<file path="src/rtl/bundle_vec_unpack.sv">
// Reassembles a 126-bit bundle-vector frame from BEAT_W-bit beats and presents it as per-element fields.
// Optional feature macro: UNPACK_PARITY_EN (per-beat even parity on in_data, adds in_par / err_parity).
module bundle_vec_unpack #(
   parameter int BEAT_W = 16
) (
   input  logic              clock,
   input  logic              reset_n,
   input  logic              in_valid,
   output logic              in_ready,
   input  logic [BEAT_W-1:0] in_data,
   input  logic              in_last,
`ifdef UNPACK_PARITY_EN
   input  logic              in_par,
   output logic              err_parity,
`endif
   output logic              out_valid,
   input  logic              out_ready,
   output logic [9:0]        out_a_0,
   output logic [9:0]        out_a_1,
   output logic              out_bar_c_0_0,
   output logic              out_bar_c_0_1,
   output logic              out_bar_c_1_0,
   output logic              out_bar_c_1_1,
   output logic [19:0]       out_bar_d_0_0,
   output logic [19:0]       out_bar_d_0_1,
   output logic [19:0]       out_bar_d_1_0,
   output logic [19:0]       out_bar_d_1_1,
   output logic [10:0]       out_b_0,
   output logic [10:0]       out_b_1,
   output logic              err_frame
);
   localparam int FRAME_W = 126;
   localparam int ELEM_W  = 63;
   localparam int BEATS   = (FRAME_W + BEAT_W - 1) / BEAT_W;
   localparam int CNT_W   = (BEATS > 1) ? $clog2(BEATS) : 1;
   localparam int LAST_W  = FRAME_W - (BEATS - 1) * BEAT_W;

   typedef enum logic {FILL, HOLD} state_t;

   state_t               state_reg;
   logic [CNT_W-1:0]     count_reg;
   logic [FRAME_W-1:0]   frame_reg;
   logic [FRAME_W-1:0]   frame_next;
   logic                 out_valid_reg;
   logic                 err_frame_reg;
   logic                 beat_accept;
   logic                 at_last;
   logic                 frame_end;
   logic                 frame_ok;
   logic                 frame_par_bad;

   assign in_ready    = (state_reg == FILL);
   assign beat_accept = in_valid & in_ready;
   assign at_last     = (count_reg == CNT_W'(BEATS - 1));
   assign frame_end   = in_last | at_last;
   assign frame_ok    = in_last & at_last;

`ifdef UNPACK_PARITY_EN
   logic par_bad_reg;
   logic err_parity_reg;
   // A beat is bad when in_par does not make the total ones-count even.
   assign frame_par_bad = par_bad_reg | (in_par ^ (^in_data));
   assign err_parity    = err_parity_reg;
`else
   assign frame_par_bad = 1'b0;
`endif

   // Each beat owns a fixed slice; the final beat keeps only the bits that fit in 126.
   generate
      for (genvar gi = 0; gi < BEATS; gi++) begin : g_slice
         localparam int LO = gi * BEAT_W;
         localparam int W  = (gi == BEATS - 1) ? LAST_W : BEAT_W;
         assign frame_next[LO +: W] = (beat_accept && (count_reg == CNT_W'(gi)))
                                      ? in_data[W-1:0] : frame_reg[LO +: W];
      end
   endgenerate

   always_ff @(posedge clock or negedge reset_n) begin
      if (!reset_n) begin
         state_reg      <= FILL;
         count_reg      <= '0;
         frame_reg      <= '0;
         out_valid_reg  <= 1'b0;
         err_frame_reg  <= 1'b0;
`ifdef UNPACK_PARITY_EN
         par_bad_reg    <= 1'b0;
         err_parity_reg <= 1'b0;
`endif
      end else begin
         frame_reg     <= frame_next;
         err_frame_reg <= 1'b0;
`ifdef UNPACK_PARITY_EN
         err_parity_reg <= 1'b0;
`endif
         case (state_reg)
            FILL: begin
               if (beat_accept) begin
                  if (frame_end) begin
                     count_reg     <= '0;
                     err_frame_reg <= ~frame_ok;
`ifdef UNPACK_PARITY_EN
                     par_bad_reg    <= 1'b0;
                     err_parity_reg <= frame_par_bad;
`endif
                     if (frame_ok && !frame_par_bad) begin
                        state_reg     <= HOLD;
                        out_valid_reg <= 1'b1;
                     end
                  end else begin
                     count_reg <= count_reg + 1'b1;
`ifdef UNPACK_PARITY_EN
                     par_bad_reg <= frame_par_bad;
`endif
                  end
               end
            end
            HOLD: begin
               if (out_ready) begin
                  state_reg     <= FILL;
                  out_valid_reg <= 1'b0;
               end
            end
            default: state_reg <= FILL;
         endcase
      end
   end

   assign out_valid = out_valid_reg;
   assign err_frame = err_frame_reg;

   // Element layout (LSB up): b[10:0], bar0.d[30:11], bar0.c[31], bar1.d[51:32], bar1.c[52], a[62:53].
   logic [9:0]  elem_a [2];
   logic [10:0] elem_b [2];
   logic [19:0] elem_d [2][2];
   logic        elem_c [2][2];

   generate
      for (genvar gi = 0; gi < 2; gi++) begin : g_elem
         localparam int BASE = gi * ELEM_W;
         assign elem_b[gi]    = frame_reg[BASE      +: 11];
         assign elem_d[gi][0] = frame_reg[BASE + 11 +: 20];
         assign elem_c[gi][0] = frame_reg[BASE + 31];
         assign elem_d[gi][1] = frame_reg[BASE + 32 +: 20];
         assign elem_c[gi][1] = frame_reg[BASE + 52];
         assign elem_a[gi]    = frame_reg[BASE + 53 +: 10];
      end
   endgenerate

   assign out_a_0       = elem_a[0];
   assign out_a_1       = elem_a[1];
   assign out_b_0       = elem_b[0];
   assign out_b_1       = elem_b[1];
   assign out_bar_c_0_0 = elem_c[0][0];
   assign out_bar_c_0_1 = elem_c[0][1];
   assign out_bar_c_1_0 = elem_c[1][0];
   assign out_bar_c_1_1 = elem_c[1][1];
   assign out_bar_d_0_0 = elem_d[0][0];
   assign out_bar_d_0_1 = elem_d[0][1];
   assign out_bar_d_1_0 = elem_d[1][0];
   assign out_bar_d_1_1 = elem_d[1][1];
endmodule

</file>
<file path="config.mk">
export PLATFORM = asap7
export DESIGN_NAME = bundle_vec_unpack
export DESIGN_NICKNAME = d
export VERILOG_FILES = /design/src/rtl/bundle_vec_unpack.sv
export SDC_FILE = /design/constraint.sdc
export NUM_CORES = 1
export LEC_CHECK = 0
export BUFFER_PORTS_ARGS = -buffer_cell BUFx2_ASAP7_75t_R
export CAP_MARGIN = 20
export CORE_ASPECT_RATIO = 0.75
export CORE_MARGIN = 1
export CORE_UTILIZATION = 54
export CORNER = BC
export DETAILED_ROUTE_END_ITERATION = 8
export PLACE_DENSITY = 0.8
export SLEW_MARGIN = 10
export SYNTH_ARGS = -nofsm -noshare
export SYNTH_HDL_FRONTEND = slang
export SYNTH_SLANG_ARGS = --single-unit
</file>
<file path="constraint.sdc">
# times in ps, capacitances in fF
create_clock -name clock -period 290 [get_ports clock]
set_input_delay 29 -clock clock [delete_from_list [all_inputs] [get_ports clock]]
set_output_delay 29 -clock clock [all_outputs]
set_load 2 [all_outputs]
</file>
==> reports/metrics.cfg, run 1 <==
[run_status]
outcome=finished clean

[final_layout]
layout_common_cells=175 x BUFx2, 133 x INVx1, 132 x DFFASRHQNx1, 132 x TIEHIx1, 82 x NOR2x1
largest_reg_flops=126
antenna_cells=0
final_layout_size_suffix_gt1_share_pct=30.06
final_nets=893
final_common_cell=BUFx2
stdcell_area_um2=108.7
syn2layout_area_growth_pct=27.55

[detailed_routing]
drtIter0Drc=105
route.detailed.drc=0
wl_m4_um=330
wl_m3_um=882
m2Wirelength_um=643
vias_per_cell=6.387
first_pass_iters=2
drt_wl_total_um=1925
wire_per_inst_um=1.999
vias=6151
ant_nets=0

[pwr]
power_leakage_nw=49.71
ir_drop_v=0.008938
power_density_nw_per_um2=31450
totalPowerFinal_mw=3.418

[clock_network]
clk_pin_slew_ps=11
htreeDepth=4
clock_sinks=132
cts-buffers-inserted=17
cts_hold_buffers=22
cts_root_buffer=BUFx4
postCtsSetupRepairBufs=0
cts_tree=built
cts_max_path_buffers=2
cts_resized=0
worstSkewPairLatency_ps=61

[floorplan]
num_rows=39
die_x_um=16.50
coreArea_um2=152.4
dieArea_um2=212.5
floorplan.io_pins=150
die_y_um=12.88
initial_core_util_pct=55.90

[placed_design]
gp_congestion=0.5897
place_hpwl_um=1290
dp_slack_ps=77.98
placed_area_um2=101.3
numPortBuffers=149

[grt]
grt_max_degree=133
grt.overflow.total=0
grt_pass1_wl_um=2930
track_usage_pct=11.20
grt_pass1_vias=5510

[critical_path]
start_kind=flip-flop
cp.arrival_ps=271
end_kind=flip-flop
criticalPathCategory=flip-flop to flip-flop
crit_fanout=32
critPathRequiredTime_ps=336

[timing]
tns_ps=0
relSlewSlack_pct=44.62
fmax_ghz=4.452
rsz0062_at_grt=false
finalCritPeriodShare_pct=77.45
skew_ps=2.597
finalMaxSlewViolations=0
hold_viol_final=0
period_needed_ps=224.6
tightest_slew_ps=177.2
fin_ws_ps=65.39
setup_violations=0

[logic_synthesis]
synthTopCellsByArea=DFFASRHQNx1 59%, NOR2x1 8.4%, AO21x1 8.3%, INVx1 6.8%, OA21x2 5.5%
syn_area_per_cell_um2=0.1484
yosysWarnings=1
syn_area_um2=85.19
synth_cell_types=26
ys_seq_area_share_pct=58.74
ys_seq_elements=132
synthCells=574
yosysTopAreaCell=DFFASRHQNx1
synth_top_area_share_pct=58.74

[hold_path]
hold_path_class=input port to flip-flop

[flow_run]
cap_violations=0

-- kinds of logic (layout without fill, tap and decap cells) --
logic type                count (synthesis)  count (layout)  synth area share [%]
AOI/OAI and AO/OA                       134             134                 14.82
DFF                                     132             132                 58.74
buffers and inverters                   165             345                 10.68
xor gates and xnor gates                  1               1                0.1883
other                                     1             132               0.05134
and+or+nand+nor                         141             141                 15.52
-- critical path, stage by stage (launching register included) --
cell and delay, ps:
DFFASRHQNx1 71, INVx2 18, OR4x2 71, NAND2x1 23, OA21x2 19
-- final timing paths --
| check | from | end | slack, ps | cells past startpoint |
|---|---|---|---|---|
| max in group asynchronous | reset_n | frame_reg[42] | 177 | 6 |
| setup / recovery | state_reg | frame_reg[109] | 65 | 4 |
| setup reg to reg | state_reg | frame_reg[109] | 65 | 4 |
| hold / removal | in_data[7] | frame_reg[23] | 4 | 3 |
| hold reg to reg | frame_reg[87] | frame_reg[87] | 48 | 2 |
| min in group asynchronous | reset_n | frame_reg[80] | 9 | 5 |
-- final cells by class --
cell class	count	area (µm²)
clock buffers	26	4.811
clock inverters	6	0.4666
fillers	810	43.73
inverters	135	5.934
multi-input cells	276	26.01
flip-flops and latches	132	50.04
well taps	78	2.274
tie cells	132	5.774
repair buffers	178	13.36
-- per-stage QoR --
step | utilization (%) | std cells | hold slack, ps
2_1_floorplan | - | 705 | 12.10
3_3_place_gp | 66.48 | 906 | 38.81
3_5_place_dp | 66.48 | 906 | 38.64
4_1_cts | 71.00 | 960 | 2.957
5_1_grt | 71.31 | 963 | 0.8491
6_report | 71.31 | 963 | 3.620
-- layer usage --
layer / part of all wire, % / global-route usage, % / vias up
M3: 46 / 20.47 / 522
M2: 33 / 26.65 / 3332
M4: 17 / 5.438 / 99
M5: 3.5 / 3.314 / 0
M1: - / - / 2198
M7: 0 / 0 / -
M6: 0 / 0 / 0
-- cells in the mapped netlist, drive strengths merged --
master,n
INV,135
DFFASRHQN,132
NOR2,82
AO21,81
NAND2,47
OA21,46
BUF,30
AND5,4
OR5,4
OAI21,3
AOI21,2
OR4,2
AND4,1
OA211,1
OAI22,1
OR3,1
TIEHI,1
XNOR2,1
-- power breakdown --
part | total (mW) | switching [mW] | internal (mW)
clock | 0.741 | 0.277 | 0.464
sequential | 1.38 | 0.245 | 1.14
combinational | 1.29 | 0.611 | 0.683
total | 3.42 | 1.13 | 2.28
Note: power is estimated with default switching activity, not from simulation.
==> run 2, diff against run 1 <==
--- a/config.mk
+++ b/config.mk
@@ -9,10 +9,10 @@
 export CAP_MARGIN = 20
 export CORE_ASPECT_RATIO = 0.75
 export CORE_MARGIN = 1
-export CORE_UTILIZATION = 54
+export CORE_UTILIZATION = 50
 export CORNER = BC
 export DETAILED_ROUTE_END_ITERATION = 8
-export PLACE_DENSITY = 0.8
+export PLACE_DENSITY = 0.78
 export SLEW_MARGIN = 10
 export SYNTH_ARGS = -nofsm -noshare
 export SYNTH_HDL_FRONTEND = slang
==> constraint.sdc (replaced) <==
# times in ps, capacitances in fF
create_clock -name clock -period 185 [get_ports clock]
set_input_delay 18.5 -clock clock [delete_from_list [all_inputs] [get_ports clock]]
set_output_delay 18.5 -clock clock [all_outputs]
set_load 2 [all_outputs]
==> run 2 against run 1 <==
Compared with the run above: worst setup slack got worse by 62 ps; first-iteration DRC count grew 37%; total power increased by 60%; global-route usage is 0.20 points lower; critical endpoint is now frame_reg[106]; highest routed layer unchanged.
==> reports/metrics.cfg, run 2 (synthesis gave the netlist of run 1 again) <==
[timing]
setup_violations=0  ; unchanged
finalCritPeriodShare_pct=98.35  ; +21 points
rsz0062_at_grt=false
skew_ps=3.098  ; +0.5004 ps
tns_ps=0  ; unchanged
holdWs_ps=3.186  ; -0.4338 ps
hold_viol_final=0  ; unchanged
period_needed_ps=182.0  ; -42.65 ps
finalMaxSlewViolations=0  ; unchanged
relSlewSlack_pct=69.26  ; +25 points
fin_ws_ps=3.045  ; -62.35 ps
fmax_ghz=5.496  ; +23%
tightest_slew_ps=98.36  ; -78.87 ps

[clock_network]
worstSkewPairLatency_ps=61  ; about the same
htreeDepth=4  ; unchanged
cts_max_path_buffers=2  ; unchanged
clock_sinks=132  ; unchanged
clk_pin_slew_ps=11  ; about the same
cts_root_buffer=BUFx4
cts_tree=built
cts-buffers-inserted=17  ; unchanged

[detailed_routing]
vias=6401  ; +4.1%
drt_wl_total_um=2035  ; +5.7%
wire_per_inst_um=2.007  ; +0.40%
vias_per_cell=6.313  ; -1.2%
drtIter0Drc=144  ; +37%
route.detailed.drc=0  ; unchanged
ant_nets=0  ; unchanged
first_pass_iters=4  ; +2

[pwr]
switchingPower_mw=1.784  ; +57%
seq_power_share_pct=39.8  ; -0.6 points
clkPwrFrac_pct=22.3  ; +0.6 points
sw_frac_of_total_pct=32.65  ; -0.51 points
ir_drop_v=0.01659  ; +86%
power_density_nw_per_um2=48080  ; +53%
p_comb_share_pct=37.9  ; about the same
power_leakage_nw=54.99  ; +11%
intPower_mw=3.679  ; +61%

[run_status]
outcome=finished clean

[critical_path]
critPathRequiredTime_ps=231  ; -106 ps
crit_fanout=8  ; -75%
start_kind=flip-flop
criticalPathCategory=flip-flop to flip-flop
r2r_start=count_reg[0]
cp_slowest_stage_delay_ps=52  ; -19 ps
rr_worst_depth=6  ; +2
rrSetupSlack_ps=3  ; -62 ps
timing.rr.end=frame_reg[106]
cp_common_cell=BUFx3
cp_slowest_cell=DFFASRHQNx1
crit_chain=BUFx3 -> NAND2x2 -> OR4x2 -> BUFx3 -> NAND2x1 -> OA21x2
cp.arrival_ps=228  ; -43 ps
critPathCapture=frame_reg[106]
end_kind=flip-flop
startpoint=count_reg[0]

[floorplan]
dieArea_um2=227.1  ; +6.9%
num_rows=41  ; +5.1%
floorplan.io_pins=150  ; unchanged
die_x_um=17.07  ; +3.4%
coreArea_um2=166.2  ; +9.1%
die_y_um=13.30  ; +3.3%
initial_core_util_pct=51.26  ; -4.6 points

[grt]
grt_pass1_vias=5711  ; +3.6%
grt_max_degree=33  ; -75%
grt_pass1_wl_um=3063  ; +4.5%
track_usage_pct=11.00  ; -0.20 points
grt.overflow.total=0  ; unchanged

[hold_path]
hold_path_class=input port to flip-flop
hold-path-cell-count=4  ; +1

[placed_design]
dp.cells=931  ; +2.8%
numPortBuffers=149  ; unchanged
dp_slack_ps=6.159  ; -71.82 ps
gp_congestion=0.5598  ; -5.1%
place_hpwl_um=1351  ; +4.7%

[final_layout]
final_nets=940  ; +5.3%
final_common_cell=BUFx2
final_cells=1014  ; +5.3%
final_layout_size_suffix_gt1_share_pct=33.58  ; +3.5 points
antenna_cells=0  ; unchanged
syn2layout_area_growth_pct=33.37
largest_reg_flops=126  ; unchanged
layout_common_cells=198 x BUFx2, 133 x INVx1, 132 x DFFASRHQNx1, 132 x TIEHIx1, 82 x NOR2x1
finish.utilization_pct=68.37  ; -2.9 points

[flow_run]
cap_violations=0  ; unchanged

[run 2: how the worst min path moves through the flow]
stage / from / end / slack (ps)
after floorplan: reset_n / count_reg[0] / 2
after global placement: out_ready / state_reg / 26
after detailed placement: out_ready / state_reg / 27
after CTS: in_data[1] / frame_reg[49] / 2
after global routing: in_data[1] / frame_reg[49] / 1
final: in_data[1] / frame_reg[49] / 3
[run 2: layer usage]
layer	vias up	global-route usage, %	wire, µm
M1	2292	-	-
M7	-	0	0
M4	97	4.609	342
M5	0	3.016	60
M3	561	19.68	907
M2	3451	27.76	725
M6	0	0	0
[run 2: power groups by stage]
stage	Sequential [mW]	Combinational, mW	Clock (mW)
after floorplan	2.12	1.36	0
after global routing	2.20	2.18	1.26
after detailed placement	2.18	2.05	0
after CTS	2.17	2.08	1.22
final	2.17	2.07	1.22
after global placement	2.19	2.02	0
[run 2: what timing repair did]
action,4_1_cts,5_1_grt
endpoints found under the hold margin,157,0
setup endpoints to repair,0,20
hold buffers,48,0
setup buffers,0,2
resized for setup,0,1
[run 2: area by class of cell]
type	instances	area [µm²]
tap	82	2.391
sequential	132	50.04
clock buffer	27	5.205
multi-input combinational	276	26.01
timing repair buffer	225	17.89
inverter	135	5.934
fill	885	52.56
clock inverter	5	0.3791
tie	132	5.774
[run 2: worst max-delay path, delay by kind of cell (launching register included)]
| kind | cells | cell delay [ps] |
|---|---|---|
| flip-flops | 1 | 52 |
| AND/OR/NAND/NOR | 3 | 54 |
| buffers and inverters | 2 | 43 |
| AO/OA/AOI/OAI | 1 | 17 |
[run 2: stage by stage]
stage	total power, mW	area (µm²)
2_1_floorplan	3.479	90.92
3_3_place_gp	4.204	104.2
3_5_place_dp	4.227	104.2
4_1_cts	5.471	113.3
5_1_grt	5.637	113.6
6_report	5.463	113.6
==> run 3, diff against run 2 <==
--- a/config.mk
+++ b/config.mk
@@ -5,14 +5,16 @@
 export SDC_FILE = /design/constraint.sdc
 export NUM_CORES = 1
 export LEC_CHECK = 0
+export ABC_AREA = 1
 export BUFFER_PORTS_ARGS = -buffer_cell BUFx2_ASAP7_75t_R
 export CAP_MARGIN = 20
 export CORE_ASPECT_RATIO = 0.75
 export CORE_MARGIN = 1
-export CORE_UTILIZATION = 50
+export CORE_UTILIZATION = 52
 export CORNER = BC
 export DETAILED_ROUTE_END_ITERATION = 8
-export PLACE_DENSITY = 0.78
+export PLACE_DENSITY = 0.79
+export RECOVER_POWER = 50
 export SLEW_MARGIN = 10
 export SYNTH_ARGS = -nofsm -noshare
 export SYNTH_HDL_FRONTEND = slang
==> run 3 against run 2 <==
Compared with the run above: worst setup slack better by 3.0 ps; largest power group is now combinational logic; total power is 5.0% higher; sequential share of layout area is 7.7 points lower; clock power is 6% lower; critical path type unchanged; sequential power is 14% lower; register-to-register slack better by 3 ps; combinational power is 32% higher.
==> reports/metrics.cfg, run 3 <==
[run_status]
outcome=finished clean

[critical_path]
cp_common_cell=NAND2x1
crit_chain=NAND2x1 -> NOR2x2 -> BUFx24 -> NAND3x1 -> NAND2x1
cp_slowest_cell=DFFASRHQNx1
crit_buf_inv=1  ; -1
crit_fanout=25  ; +17
critPathRequiredTime_ps=240  ; +10 ps
cp.arrival_ps=234  ; +7 ps
criticalPathCategory=flip-flop to flip-flop
end_kind=flip-flop
cp_slowest_stage_delay_ps=44  ; -8 ps
crit_family=simple AND/OR/NAND/NOR gates
start_kind=flip-flop

[clock_network]
cts_tree=built
clk_pin_slew_ps=11  ; about the same
cts_max_path_buffers=2  ; unchanged
cts_root_buffer=BUFx4
worstSkewPairLatency_ps=61  ; about the same
cts-buffers-inserted=17  ; unchanged
cts_resized=0  ; unchanged
htreeDepth=4  ; unchanged
clock_sinks=132  ; unchanged

[timing]
tightest_slew_ps=154.2  ; +55.83 ps
fin_ws_ps=6.064  ; +3.018 ps
hold_viol_final=0  ; unchanged
rsz0062_at_grt=false
finalMaxSlewViolations=0  ; unchanged
skew_ps=2.904  ; -0.1938 ps
relSlewSlack_pct=51.82  ; -17 points
fmax_ghz=5.589  ; +1.7%
finalCritPeriodShare_pct=96.72  ; -1.6 points
setup_violations=0  ; unchanged
tns_ps=0  ; unchanged
period_needed_ps=178.9  ; -3.018 ps

[detailed_routing]
drt_wl_total_um=2583  ; +27%
ant_nets=0  ; unchanged
vias_per_cell=6.737  ; +6.7%
vias=7781  ; +22%
wl_m4_um=392  ; +15%
m2Wirelength_um=910  ; +26%
first_pass_iters=5  ; +1
wire_per_inst_um=2.236  ; +11%
route.detailed.drc=0  ; unchanged
drtIter0Drc=140  ; -2.8%
wl_m3_um=1210  ; +33%

[logic_synthesis]
yosysWarnings=1  ; unchanged
synth_ff_type=DFFASRHQNx1
ys_seq_area_share_pct=43.52  ; -15 points
async_flop_share_pct=100.0  ; unchanged
synth_top_cells_by_count=132 x DFFASRHQNx1, 130 x INVx1, 127 x OAI21x1
syn_area_per_cell_um2=0.1541  ; +3.8%
synthCells=746  ; +30%
ys_seq_elements=132  ; unchanged
synthTopCellsByArea=DFFASRHQNx1 44%, NAND3x1 18%, OAI21x1 13%, NAND2x1 9.5%, INVx1 4.9%
synth_top_area_share_pct=43.52  ; -15 points
synth_cell_types=23  ; -12%
yosysMostFrequentCell=DFFASRHQNx1
yosysTopAreaCell=DFFASRHQNx1
syn_area_um2=115.0  ; +35%

[final_layout]
final_layout_size_suffix_gt1_share_pct=26.30  ; -7.3 points
antenna_cells=0  ; unchanged
layout_common_cells=186 x BUFx2, 132 x DFFASRHQNx1, 132 x TIEHIx1
largest_reg_flops=126  ; unchanged
final_common_cell=BUFx2
final_nets=1069  ; +14%
syn2layout_area_growth_pct=19.66

[placed_design]
place_hpwl_um=1827  ; +35%
dp_slack_ps=12.03  ; +5.875 ps
gp_congestion=0.5472  ; -2.3%
numPortBuffers=149  ; unchanged

[grt]
grt_max_degree=42  ; +27%
grt_pass1_wl_um=3974  ; +30%
track_usage_pct=11.25  ; +0.25 points
grt.overflow.total=0  ; unchanged
grt_pass1_vias=7090  ; +24%

[pwr]
power_leakage_nw=65.40  ; +19%
totalPowerFinal_mw=5.737  ; +5.0%
power_density_nw_per_um2=41700  ; -13%
ir_drop_v=0.009272  ; -44%

[floorplan]
dieArea_um2=285.2  ; +26%
num_rows=47  ; +15%
die_x_um=19.17  ; +12%
initial_core_util_pct=52.93  ; +1.7 points
die_y_um=14.88  ; +12%
coreArea_um2=217.2  ; +31%
floorplan.io_pins=150  ; unchanged

[flow_run]
cap_violations=0  ; unchanged

[hold_path]
hold_path_class=input port to flip-flop

## run 3: cells by family (layout without fill, tap and decap cells)
kind of cell	after synthesis	after routing	synth area share, %
simple gates	270	270	29.52
buf+inv	208	392	13.35
compound gates	135	135	13.57
flops	132	132	43.52
other cells	1	132	0.03804
## run 3: path summary, 6_finish.rpt
path	startpoint	endpoint	slack [ps]	cells past startpoint
worst max-delay path	state_reg	frame_reg[49]	6	5
worst min-delay path	in_data[15]	frame_reg[95]	4	4
worst max register to register	state_reg	frame_reg[49]	6	5
worst min register to register	frame_reg[86]	frame_reg[86]	45	3
max in group asynchronous	reset_n	frame_reg[46]	78	6
min in group asynchronous	reset_n	frame_reg[29]	8	5
## run 3: metrics by stage
step | std cells | hold slack [ps] | utilization [%] | cell area, µm²
3_3_place_gp | 1087 | 22.53 | 59.76 | 129.8
2_1_floorplan | 877 | 1.597 | - | 120.7
5_1_grt | 1155 | 2.378 | 63.33 | 137.6
3_5_place_dp | 1087 | 22.77 | 59.76 | 129.8
4_1_cts | 1146 | 0.3909 | 63.01 | 136.9
6_report | 1155 | 3.753 | 63.33 | 137.6
## run 3: cell type report
class / count / area, µm²
tap: 94 / 2.741
timing repair buffer: 223 / 18.27
inverter: 137 / 6.167
tie: 132 / 5.774
clock inverter: 6 / 0.4957
multi-input combinational: 405 / 49.48
clock buffer: 26 / 4.607
sequential: 132 / 50.04
fill: 1145 / 79.65
## run 3: report_power, final
part | switching, mW | internal, mW
Clock | 0.451 | 0.694
Sequential | 0.147 | 1.72
Combinational | 1.71 | 1.02
Total | 2.31 | 3.43
## run 3: metal layers
layer  global-route usage, %  up-vias  part of all wire [%]
M1                         -     2773                     -
M3                     21.26      626                    47
M2                     27.44     4291                    35
M7                         0        -                     0
M5                     2.734        0                   2.7
M4                     3.882       91                    15
M6                         0        0                     0
## run 3: worst register-to-register path, stage delays in order, from the launching register on
cell         delay (ps)
DFFASRHQNx1          44
NAND2x1              33
NOR2x2               23
BUFx24               26
NAND3x1              39
NAND2x1               8
## run 3: repair_timing
action                                 in CTS  in global routing
endpoints found under the hold margin     264                  1
setup buffers                               0                  8
setup endpoints to repair                   0                 18
hold buffers                               27                  1
